$ cat config.mk
export PLATFORM = ihp-sg13g2
export DESIGN_NAME = pic_host_sequencer
export DESIGN_NICKNAME = d
export VERILOG_FILES = /design/src/rtl/pic_host_pkg.sv /design/src/rtl/pic_host_sequencer_bus_writer.sv /design/src/rtl/pic_host_sequencer.sv
export SDC_FILE = /design/constraint.sdc
export NUM_CORES = 1
export LEC_CHECK = 0
export ABC_CLOCK_PERIOD_IN_PS = 1400
export BUFFER_PORTS_ARGS = -buffer_cell sg13g2_buf_2
export CAP_MARGIN = 20
export CORE_MARGIN = 25
export CORE_UTILIZATION = 45
export DETAILED_ROUTE_END_ITERATION = 8
export GPL_ROUTABILITY_DRIVEN = 0
export PLACE_DENSITY = 0.62
export SETUP_SLACK_MARGIN = 0.5
export SYNTH_ARGS = -nofsm -noshare
export SYNTH_HDL_FRONTEND = slang
export SYNTH_SLANG_ARGS = --single-unit
$ cat constraint.sdc
create_clock -name clk -period 1.4 [get_ports clk]
set_input_delay 0.42 -clock clk [delete_from_list [all_inputs] [get_ports clk]]
set_output_delay 0.42 -clock clk [all_outputs]
set_load 0.01 [all_outputs]
$ cat src/rtl/pic_host_pkg.sv
// Shared types and 8259 command-word bit fields for the PIC host sequencer.
package pic_host_pkg;

  typedef enum logic [3:0] {
    S_IDLE, S_ICW1, S_ICW2, S_ICW3, S_ICW4, S_OCW1,
    S_READY, S_INTA1, S_GAP, S_INTA2, S_DELIVER, S_EOI
  } state_t;

  typedef enum logic [1:0] {
    W_IDLE, W_SETUP, W_STROBE, W_HOLD
  } wr_phase_t;

  localparam logic [7:0] ICW1_D4     = 8'h10;
  localparam logic [7:0] ICW1_LTIM   = 8'h08;
  localparam logic [7:0] ICW1_SNGL   = 8'h02;
  localparam logic [7:0] ICW1_IC4    = 8'h01;
  localparam logic [7:0] ICW4_UPM    = 8'h01;
  localparam logic [7:0] ICW4_AEOI   = 8'h02;
  localparam logic [7:0] OCW2_NS_EOI = 8'h20;

  // States in which the PIC is programmed and interrupts may be serviced.
  function automatic logic post_init(input state_t s);
    return (s == S_READY) || (s == S_INTA1) || (s == S_GAP) ||
           (s == S_INTA2) || (s == S_DELIVER) || (s == S_EOI);
  endfunction

endpackage

$ cat src/rtl/pic_host_sequencer_bus_writer.sv
// Single 8259 bus write: setup, WR_PULSE-cycle strobe, hold. Module pic_bus_writer.
module pic_bus_writer
  import pic_host_pkg::*;
#(
  parameter int WR_PULSE = 2
) (
  input  logic       clk,
  input  logic       rst,
  input  logic       go,
  input  logic       a0_in,
  input  logic [7:0] data_in,
  output logic       done,
  output logic       cs_n,
  output logic       wr_n,
  output logic       data_oe,
  output logic       a0_out,
  output logic [7:0] data_out,
  output wr_phase_t  phase_dbg
);

  localparam logic [7:0] WR_LAST = 8'(WR_PULSE - 1);

  wr_phase_t  phase_q;
  logic [7:0] cnt_q;
  logic       cs_n_q, wr_n_q, data_oe_q, a0_q, done_q;
  logic [7:0] data_q;

  always_ff @(posedge clk) begin
    if (rst) begin
      phase_q   <= W_IDLE;
      cnt_q     <= '0;
      cs_n_q    <= 1'b1;
      wr_n_q    <= 1'b1;
      data_oe_q <= 1'b0;
      a0_q      <= 1'b0;
      data_q    <= '0;
      done_q    <= 1'b0;
    end else begin
      done_q <= 1'b0;
      case (phase_q)
        W_IDLE: begin
          if (go) begin
            phase_q   <= W_SETUP;
            cs_n_q    <= 1'b0;
            data_oe_q <= 1'b1;
            a0_q      <= a0_in;
            data_q    <= data_in;
          end
        end
        W_SETUP: begin
          phase_q <= W_STROBE;
          wr_n_q  <= 1'b0;
          cnt_q   <= WR_LAST;
        end
        W_STROBE: begin
          // done is raised during HOLD so the caller can queue the next word.
          if (cnt_q == '0) begin
            phase_q <= W_HOLD;
            wr_n_q  <= 1'b1;
            done_q  <= 1'b1;
          end else begin
            cnt_q <= cnt_q - 8'd1;
          end
        end
        W_HOLD: begin
          phase_q   <= W_IDLE;
          cs_n_q    <= 1'b1;
          data_oe_q <= 1'b0;
        end
        default: phase_q <= W_IDLE;
      endcase
    end
  end

  assign done      = done_q;
  assign cs_n      = cs_n_q;
  assign wr_n      = wr_n_q;
  assign data_oe   = data_oe_q;
  assign a0_out    = a0_q;
  assign data_out  = data_q;
  assign phase_dbg = phase_q;

endmodule

$ cat src/rtl/pic_host_sequencer.sv
// CPU-side 8259 driver: init ICW/OCW sequence, two-pulse INTA, vector capture, EOI.
// Optional AUTO_EOI_EN: program AEOI in ICW4 and never write OCW2.
module pic_host_sequencer
  import pic_host_pkg::*;
#(
  parameter int         SNGL        = 1,
  parameter int         LTIM        = 0,
  parameter logic [7:0] VECTOR_BASE = 8'h08,
  parameter logic [7:0] CASCADE_MAP = 8'h00,
  parameter logic [7:0] INIT_MASK   = 8'h00,
  parameter int         WR_PULSE    = 2,
  parameter int         INTA_PULSE  = 2,
  parameter int         INTA_GAP    = 2
) (
  input  logic       clk,
  input  logic       rst,
  input  logic       start_init,
  output logic       init_done,
  output logic       busy,
  output logic       cs_n,
  output logic       wr_n,
  output logic       rd_n,
  output logic       a0,
  output logic [7:0] data_out,
  output logic       data_oe,
  input  logic [7:0] data_in,
  input  logic       int_in,
  output logic       inta_n,
  output logic       vector_valid,
  output logic [7:0] vector,
  input  logic       eoi_req,
  output state_t     state_dbg,
  output wr_phase_t  wr_phase_dbg
);

  localparam logic [7:0] INTA_LAST = 8'(INTA_PULSE - 1);
  localparam logic [7:0] GAP_LAST  = 8'(INTA_GAP - 1);

  localparam logic [7:0] ICW1_WORD = ICW1_D4 | ICW1_IC4 |
                                     ((LTIM != 0) ? ICW1_LTIM : 8'h00) |
                                     ((SNGL != 0) ? ICW1_SNGL : 8'h00);
  localparam logic [7:0] ICW2_WORD = {VECTOR_BASE[7:3], 3'b000};
`ifdef AUTO_EOI_EN
  localparam logic [7:0] ICW4_WORD = ICW4_AEOI | ICW4_UPM;
`else
  localparam logic [7:0] ICW4_WORD = ICW4_UPM;
`endif

  // {a0, data} written on entry to each bus-write state.
  function automatic logic [8:0] wr_word(input state_t s);
    case (s)
      S_ICW1:  wr_word = {1'b0, ICW1_WORD};
      S_ICW2:  wr_word = {1'b1, ICW2_WORD};
      S_ICW3:  wr_word = {1'b1, CASCADE_MAP};
      S_ICW4:  wr_word = {1'b1, ICW4_WORD};
      S_OCW1:  wr_word = {1'b1, INIT_MASK};
      S_EOI:   wr_word = {1'b0, OCW2_NS_EOI};
      default: wr_word = 9'h000;
    endcase
  endfunction

  state_t     state_q, wr_next;
  logic [7:0] cnt_q, vector_q;
  logic [8:0] wr_word_q;
  logic       wr_go_q, inta_n_q, vector_valid_q, eoi_pending_q, wr_done;

  always_comb begin
    wr_next = S_READY;
    case (state_q)
      S_ICW1:  wr_next = S_ICW2;
      S_ICW2:  wr_next = (SNGL != 0) ? S_ICW4 : S_ICW3;
      S_ICW3:  wr_next = S_ICW4;
      S_ICW4:  wr_next = S_OCW1;
      default: wr_next = S_READY;
    endcase
  end

  always_ff @(posedge clk) begin
    if (rst) begin
      state_q        <= S_IDLE;
      cnt_q          <= '0;
      vector_q       <= '0;
      wr_word_q      <= '0;
      wr_go_q        <= 1'b0;
      inta_n_q       <= 1'b1;
      vector_valid_q <= 1'b0;
      eoi_pending_q  <= 1'b0;
    end else begin
      wr_go_q        <= 1'b0;
      vector_valid_q <= 1'b0;
`ifndef AUTO_EOI_EN
      if (eoi_req && post_init(state_q)) eoi_pending_q <= 1'b1;
`endif
      case (state_q)
        S_IDLE: begin
          if (start_init) begin
            state_q   <= S_ICW1;
            wr_go_q   <= 1'b1;
            wr_word_q <= wr_word(S_ICW1);
          end
        end
        S_ICW1, S_ICW2, S_ICW3, S_ICW4, S_OCW1: begin
          if (wr_done) begin
            state_q <= wr_next;
            if (wr_next != S_READY) begin
              wr_go_q   <= 1'b1;
              wr_word_q <= wr_word(wr_next);
            end
          end
        end
        S_READY: begin
`ifndef AUTO_EOI_EN
          if (eoi_pending_q) begin
            state_q   <= S_EOI;
            wr_go_q   <= 1'b1;
            wr_word_q <= wr_word(S_EOI);
          end else
`endif
          if (int_in) begin
            state_q  <= S_INTA1;
            inta_n_q <= 1'b0;
            cnt_q    <= INTA_LAST;
          end else if (start_init) begin
            state_q   <= S_ICW1;
            wr_go_q   <= 1'b1;
            wr_word_q <= wr_word(S_ICW1);
          end
        end
        S_INTA1: begin
          // Once INTA1 starts the cycle completes even if int_in drops.
          if (cnt_q == '0) begin
            state_q  <= S_GAP;
            inta_n_q <= 1'b1;
            cnt_q    <= GAP_LAST;
          end else begin
            cnt_q <= cnt_q - 8'd1;
          end
        end
        S_GAP: begin
          if (cnt_q == '0) begin
            state_q  <= S_INTA2;
            inta_n_q <= 1'b0;
            cnt_q    <= INTA_LAST;
          end else begin
            cnt_q <= cnt_q - 8'd1;
          end
        end
        S_INTA2: begin
          if (cnt_q == '0) begin
            state_q        <= S_DELIVER;
            inta_n_q       <= 1'b1;
            vector_q       <= data_in;
            vector_valid_q <= 1'b1;
          end else begin
            cnt_q <= cnt_q - 8'd1;
          end
        end
        S_DELIVER: begin
`ifndef AUTO_EOI_EN
          if (eoi_pending_q) begin
            state_q   <= S_EOI;
            wr_go_q   <= 1'b1;
            wr_word_q <= wr_word(S_EOI);
          end else
`endif
          state_q <= S_READY;
        end
`ifndef AUTO_EOI_EN
        S_EOI: begin
          if (wr_done) begin
            state_q       <= S_READY;
            eoi_pending_q <= 1'b0;
          end
        end
`endif
        default: state_q <= S_IDLE;
      endcase
    end
  end

`ifdef AUTO_EOI_EN
  logic unused_eoi;
  assign unused_eoi = eoi_req ^ eoi_pending_q;
`endif

  pic_bus_writer #(
    .WR_PULSE(WR_PULSE)
  ) u_writer (
    .clk      (clk),
    .rst      (rst),
    .go       (wr_go_q),
    .a0_in    (wr_word_q[8]),
    .data_in  (wr_word_q[7:0]),
    .done     (wr_done),
    .cs_n     (cs_n),
    .wr_n     (wr_n),
    .data_oe  (data_oe),
    .a0_out   (a0),
    .data_out (data_out),
    .phase_dbg(wr_phase_dbg)
  );

  assign rd_n         = 1'b1;
  assign inta_n       = inta_n_q;
  assign vector       = vector_q;
  assign vector_valid = vector_valid_q;
  assign init_done    = post_init(state_q);
  assign busy         = !((state_q == S_IDLE) || (state_q == S_READY));
  assign state_dbg    = state_q;

endmodule

==> results of run 1 <==
-- critical path: stages, from the launching register on --
cell and delay [ns]:
dfrbpq_2 0.22, buf_8 0.08, xor2_1 0.11, nand3b_1 0.11, buf_2 0.10
-- state kept, by name, indices dropped and copies added (netlist names) --
name	count
eoi_pending_q	1
u_writer.data_out	8
u_writer.done	1
state_dbg	4
wr_go_q	1
u_writer.cs_n	1
u_writer.wr_n	1
vector	8
u_writer.data_oe	1
u_writer.phase_dbg	2
vector_valid	1
inta_n	1
wr_word_q	9
cnt_q	8
u_writer.cnt_q	8
u_writer.a0_out	1
-- what timing repair did --
item	CTS	global route
gates resized for setup	73	45
endpoints found under the hold margin	0	0
endpoints found under the setup margin	82	82
hold buffers	0	0
setup buffers	62	28
cloned	0	0
pin swaps	17	20
-- routing by layer --
metal / wire [microns] / global-route usage / share of wire / up-vias
Metal1: - / - / - / 1632
Metal4: 269 / 0.000872 / 0.023 / 2
Metal5: 19 / 0 / 0.0016 / -
Metal3: 4630 / 0.0827 / 0.39 / 60
Metal2: 6920 / 0.163 / 0.58 / 1308
-- report_power, final --
group	total, mW	internal, mW	switching [mW]
combinational	3.20	1.68	1.53
sequential	2.75	2.58	0.174
clock	0.656	0.294	0.362
total	6.61	4.55	2.06
-- cells in the mapped netlist, types with 4 or more instances --
cell type,number
nor2_1,33
o21ai_1,23
nor3_1,15
nand2_1,40
a21o_1,9
inv_1,16
nor4_1,6
and2_1,19
nand2b_1,8
mux2_1,12
a21oi_1,38
nor2b_1,9
dfrbpq_1,56
a221oi_1,4
a22oi_1,12
buf_1,14
-- area by class of cell --
type                    instances  share of cell area
flip-flops and latches         56               0.348
multi-input cells             255               0.336
repair buffers                171               0.229
tie cells                      57              0.0517
clock buffers                  16              0.0227
inverters                      16              0.0134
-- per-stage QoR --
step                      setup WS (ns)  instances  area (sq um)
after floorplan                   0.161        402          6010
after global placement           0.0801        465          6440
after detailed placement        -0.0177        465          6440
after CTS                         0.112        543          7520
after global routing             0.0461        571          8000
final                             0.120        571          8000
-- worst paths after layout --
path	from	endpoint	depth (start not counted)
worst max-delay path	state_dbg[1]$_SDFFE_PP0P_	busy	4
worst min-delay path	wr_word_q[6]$_SDFFE_PP0P_	wr_word_q[6]$_SDFFE_PP0P_	1
worst max register to register	state_dbg[2]$_SDFFE_PP0P_	wr_word_q[0]$_SDFFE_PP0P_	9
worst min register to register	wr_word_q[6]$_SDFFE_PP0P_	wr_word_q[6]$_SDFFE_PP0P_	1
-- logic make-up after synthesis --
family | count (synthesis)
multiplexers | 12
AND/OR/NAND/NOR | 154
flip-flops | 56
AO/OA/AOI/OAI | 88
other | 1
XOR/XNOR | 1
buffers and inverters | 34
==> impl_results.md, run 1 <==
* Status: finished, final reports clean
* Initial Utilization at 0.473
* Die area at 25,700 sq um
* Total global-route track usage at 0.0594
* Area grow syn2layout at 45.9%
* # IOs at 44
* FF+latch area at 2780 sq um
* Max-fanout violation count at 0
* Number of global-route vias before repair at 2,885
* Most frequent cells in the layout: 96 x buf_1, 57 x tiehi, 50 x buf_2
* HP Class: reg2reg
* Slew Viols, Final at 0
* Post-synth top area cell: dfrbpq_1
* Initial antenna violation count at 0
* CP max FO at 3
* Final Setup Violations at 0
* Drt via density at 5.26
* Final clock skew at 0.0101 ns
* MaxCap Viol Count at 0
* Final total power at 6.61 mW
* Vias post-DR at 3,002
* Mapped Cells at 346
* Period utilization at 0.915
* Initial DRT Pass Iterations at 5
* Sequential share of the synthesized area at 0.501
* Tightest Pin Transition at 0.238 ns
* Layout net count at 579
* First-pass GRT wire length at 17,800 microns
* Root Driver: buf_4
* Core area at 11,600 sq um
* Largest family of logic cells by synthesized area: simple AND/OR/NAND/NOR gates
* CTS tree: done
* DRT antenna net count at 0
* Compound-cell area share of the yosys netlist at 0.162
* Fmax at 0.781 GHz
* Static Leak at 278 nW
* Synth warn at 1
* TritonCTS buffer count at 9
* Share of the synthesized area in the top cell type at 0.501
* CP arrival at 0.86 ns
* HPWL Detailed at 7910 microns
* Sink Count at 56
* Skew-Pair Late Insertion Delay at 0.24 ns
* Min Hold Slack at 0.276 ns
* Synth unique cells at 33
* Nature of the critical path endpoint: output port
* Worst VDD drop at 10,000 uV
* Post-Syn Area per Cell at 15.8 sq um
* Total gr overflow at 0
* Multi-input gate area at 2690 sq um
* PwrDens at 827 nW/um^2
* RSZ-0062 raised after global routing: true
* Worst EP required at 0.98 ns
* Crit start category: flop
* Post-synthesis mux area share at 0.0397
* Minimum clock period at 1.28 ns
* Top FF cell, synth: dfrbpq_1
* Site Rows at 28
* Max clock buf depth at 2
* Post-layout util at 0.690
* # fillers at 563
* FF+latch count, synth at 56
* Relative slew slack at 0.905
* Reg-to-reg setup timing slack at 0.14 ns
* XOR/XNOR Fraction of Synth Area at 0.00265
* Die X at 160 microns
* WS Path Type: reg2out
* Largest net degree at the start of global routing at 9
* Routed WL per cell at 20.7 microns
* Residual DRC at 0
* Share of cells above drive strength 1 at 0.277
* Die Height at 160 microns
* Synth area leaders: dfrbpq_1 50%, a21oi_1 6.3%, nand2_1 5.3%, nor2_1 4.4%, mux2_1 4.0%
* Simple-gate share of the synthesized area at 0.249
* Setup tns final at 0 ns
* WL final at 11,800 microns
* Tap Cells at 0
* ANT cells at 0
* Initial DRC count at 201
* Synthesized area at 5480 sq um
* Clk slew on worst S/H paths at 0.06 ns
* Commonest non-fill, non-tap cell in the layout: buf_1
* IO Port Bufs at 42
* CTS H-tree depth at 3
* Hold Vio Cnt, Final at 0
No activity file was read; power rests on OpenSTA's default activity.
==> run 2: changes to the inputs <==
--- a/config.mk
+++ b/config.mk
@@ -5,6 +5,7 @@
 export SDC_FILE = /design/constraint.sdc
 export NUM_CORES = 1
 export LEC_CHECK = 0
+export ABC_AREA = 1
 export ABC_CLOCK_PERIOD_IN_PS = 1400
 export BUFFER_PORTS_ARGS = -buffer_cell sg13g2_buf_2
 export CAP_MARGIN = 20
==> run 2 against run 1 <==
Net effect:
- worst hold slack gained 0.013 ns
- flip-flop and latch count did not move
- core utilization is 1.2 points lower
- synthesized cell count up 4.9%
- sequential share of layout area grew 0.98 points
- total power decreased by 9.7%
- register-to-register slack lost 0.06 ns
- via count down 3.1%
- critical path depth increased by 2
- critical path type unchanged
- largest power group is now sequential cells
==> impl_results.md, run 2 <==
* Share of cells above drive strength 1 at 0.320 (+0.0434)
* Root Driver: buf_4
* Max-fanout violation count at 0 (unchanged)
* Static Leak at 279 nW (+0.35%)
* Fmax at 0.723 GHz (-7.4%)
* # fillers at 575 (+2.1%)
* Initial antenna violation count at 0 (unchanged)
* Clk slew on worst S/H paths at 0.05 ns (about the same)
* Metal2 Use GR at 0.166 (+0.00291)
* Largest net degree at the start of global routing at 9 (unchanged)
* Final clock skew at 0.00842 ns (-0.00171 ns)
* Tap Cells at 0 (unchanged)
* Crit start category: flop
* Commonest non-fill, non-tap cell in the layout: buf_1
* Worst EP required at 0.98 ns (about the same)
* Slew Viols, Final at 0 (unchanged)
* Drt via density at 5.01 (-4.7%)
* Hold Vio Cnt, Final at 0 (unchanged)
* Routed WL per cell at 19.8 microns (-4.5%)
* IO Port Bufs at 42 (unchanged)
* Final Setup Violations at 0 (unchanged)
* Minimum clock period at 1.38 ns (+0.103 ns)
* Total global-route track usage at 0.0609 (+0.00152)
* Setup tns final at 0 ns (unchanged)
* Most flop-heavy register: wr_word_q
* Synth unique cells at 26 (-21%)
* Area grow syn2layout at 46.2%
* Crit-path cells: nand2_2 -> nor3_2 -> buf_2 -> inv_4 -> nand3_1 -> buf_2
* Period utilization at 0.988 (+0.0734)
* Relative slew slack at 0.914 (+0.00867)
* CTS H-tree depth at 3 (unchanged)
* Slowest cell on crit path: dfrbpq_2
* RSZ-0062 raised after global routing: true
* Synth area leaders: dfrbpq_1 52%, a21oi_1 7.5%, nand2_1 7.1%, o21ai_1 5.1%, inv_1 4.9%
* MaxCap Viol Count at 0 (unchanged)
* Die area at 25,100 sq um (-2.2%)
* Residual DRC at 0 (unchanged)
* Max FFs per register at 9 (unchanged)
* Total gr overflow at 0 (unchanged)
* Synth top cells by count: 56 x dfrbpq_1, 52 x nand2_1, 48 x inv_1
* Site Rows at 28 (unchanged)
* Mapped Cells at 363 (+4.9%)
* HPWL Detailed at 7610 microns (-3.9%)
* Number of global-route vias before repair at 2,923 (+1.3%)
* Max clock buf depth at 2 (unchanged)
* Status: finished, final reports clean
* DRT antenna net count at 0 (unchanged)
* # IOs at 44 (unchanged)
* Synth warn at 1 (unchanged)
* Most common cell in the synthesized netlist: dfrbpq_1
* Sequential share of the synthesized area at 0.517 (+0.0166)
* First-pass GRT wire length at 18,100 microns (+1.3%)
* HP Class: reg2reg
* Skew-Pair Late Insertion Delay at 0.24 ns (about the same)
* Vias post-DR at 2,910 (-3.1%)
* Most used cell, CP: buf_2
* Sink Count at 56 (unchanged)
* Die X at 159 microns (-1.1%)
* WL final at 11,500 microns (-2.8%)
* Grt Metal3 use at 0.0857 (+0.00302)
* Most frequent cells in the layout: 85 x buf_1, 57 x tiehi, 49 x buf_2
* Top FF cell, synth: dfrbpq_1
* ANT cells at 0 (unchanged)
* Most Crowded Layer GR: Metal2
* Share of the synthesized area in the top cell type at 0.517 (+0.0166)
* WS Path Type: reg2out
* TritonCTS buffer count at 9 (unchanged)
* PwrDens at 771 nW/um^2 (-6.8%)
* Metal4 Resource Use GR at 0.000878 (+0.00000521)
* Die Height at 159 microns (-1.1%)
* Layout net count at 589 (+1.7%)
* Initial DRT Pass Iterations at 4 (-1)
* CP max FO at 4 (+1)
* CP arrival at 0.96 ns (+0.10 ns)
* Max incr delay on CP at 0.22 ns (about the same)
* Worst VDD drop at 8890 uV (-11%)
* Tightest Pin Transition at 0.216 ns (-0.0217 ns)
* Post-layout util at 0.678 (-0.0122)
* Synthesized area at 5300 sq um (-3.2%)
* Nature of the critical path endpoint: output port
* Post-synth top area cell: dfrbpq_1
* Initial DRC count at 148 (-26%)
* Core area at 11,400 sq um (-1.3%)
* FF+latch count, synth at 56 (unchanged)
* Post-Syn Area per Cell at 14.6 sq um (-7.7%)
* CTS tree: done
* Initial Utilization at 0.464 (-0.00909)
==> run 2: changes by cell type in the layout (fill, tap and decap cells not counted), sizes merged, moves of 6 or more <==
cell	change
inv	+37
and2	-18
nand2	+17
buf	-15
nand3	+15
a22oi	-12
mux2	-12
a21o	-9
nor4	-7
o21ai	+7
nor2	+6
nor2b	+6
==> run 2: worst paths after layout <==
kind	from	end	slack [ns]	cells after the start
hold / removal	wr_word_q[6]$_SDFFE_PP0P_	wr_word_q[6]$_SDFFE_PP0P_	0.29	2
setup / recovery	state_dbg[2]$_SDFFE_PP0P_	init_done	0.02	6
hold reg to reg	wr_word_q[6]$_SDFFE_PP0P_	wr_word_q[6]$_SDFFE_PP0P_	0.29	2
setup reg to reg	state_dbg[0]$_SDFFE_PP0P_	state_dbg[2]$_SDFFE_PP0P_	0.08	9
==> run 2: area by class of cell <==
cell class | instances | area [sq um] | share of cell area
sequential | 56 | 2770 | 0.357
multi-input combinational | 243 | 2400 | 0.309
timing repair buffer | 156 | 1650 | 0.213
tie | 57 | 414 | 0.0534
inverter | 53 | 339 | 0.0438
clock buffer | 16 | 181 | 0.0234
==> run 2: logic make-up (layout without fill, tap and decap cells) <==
family	Yosys count	count (layout)	share of synthesized area
buffers and inverters	63	225	0.0718
xor gates and xnor gates	6	6	0.0164
DFF	56	56	0.517
AOI/OAI and AO/OA	74	74	0.127
other	1	57	0.00137
and+or+nand+nor	163	163	0.267
==> run 2: what timing repair did <==
item	in CTS	in global routing
hold buffers	0	0
gates cloned	0	0
setup buffers	73	22
setup endpoints to repair	79	80
pin swaps	25	25
gates resized for setup	54	61
==> run 2: power by group <==
group	internal (mW)	total [mW]	switching, mW
clock network	0.294	0.651	0.357
logic	1.25	2.57	1.32
registers	2.62	2.76	0.139
total	4.16	5.97	1.81
==> run 2: through the flow <==
step	power, mW	hold slack, ns	worst slack [ns]	cell area (sq um)	cells
global placement	4.39	0.272	0.119	6210	470
floorplan	3.95	0.259	0.278	5790	419
global route	6.35	0.303	-0.0535	7750	581
finish	5.97	0.289	0.0169	7750	581
detailed placement	4.40	0.274	0.0991	6210	470
CTS	5.54	0.289	0.0199	7230	559
==> run 2: metal layers <==
layer	wire length (microns)	share of wire
Metal2	6740	0.59
Metal3	4280	0.37
Metal4	462	0.040
Metal5	15	0.0013
==> run 2: worst max-delay path, delay by kind of cell (launching register included) <==
kind	cells	cell delay [ns]
buf+inv	3	0.25
flops	1	0.22
simple gates	3	0.26
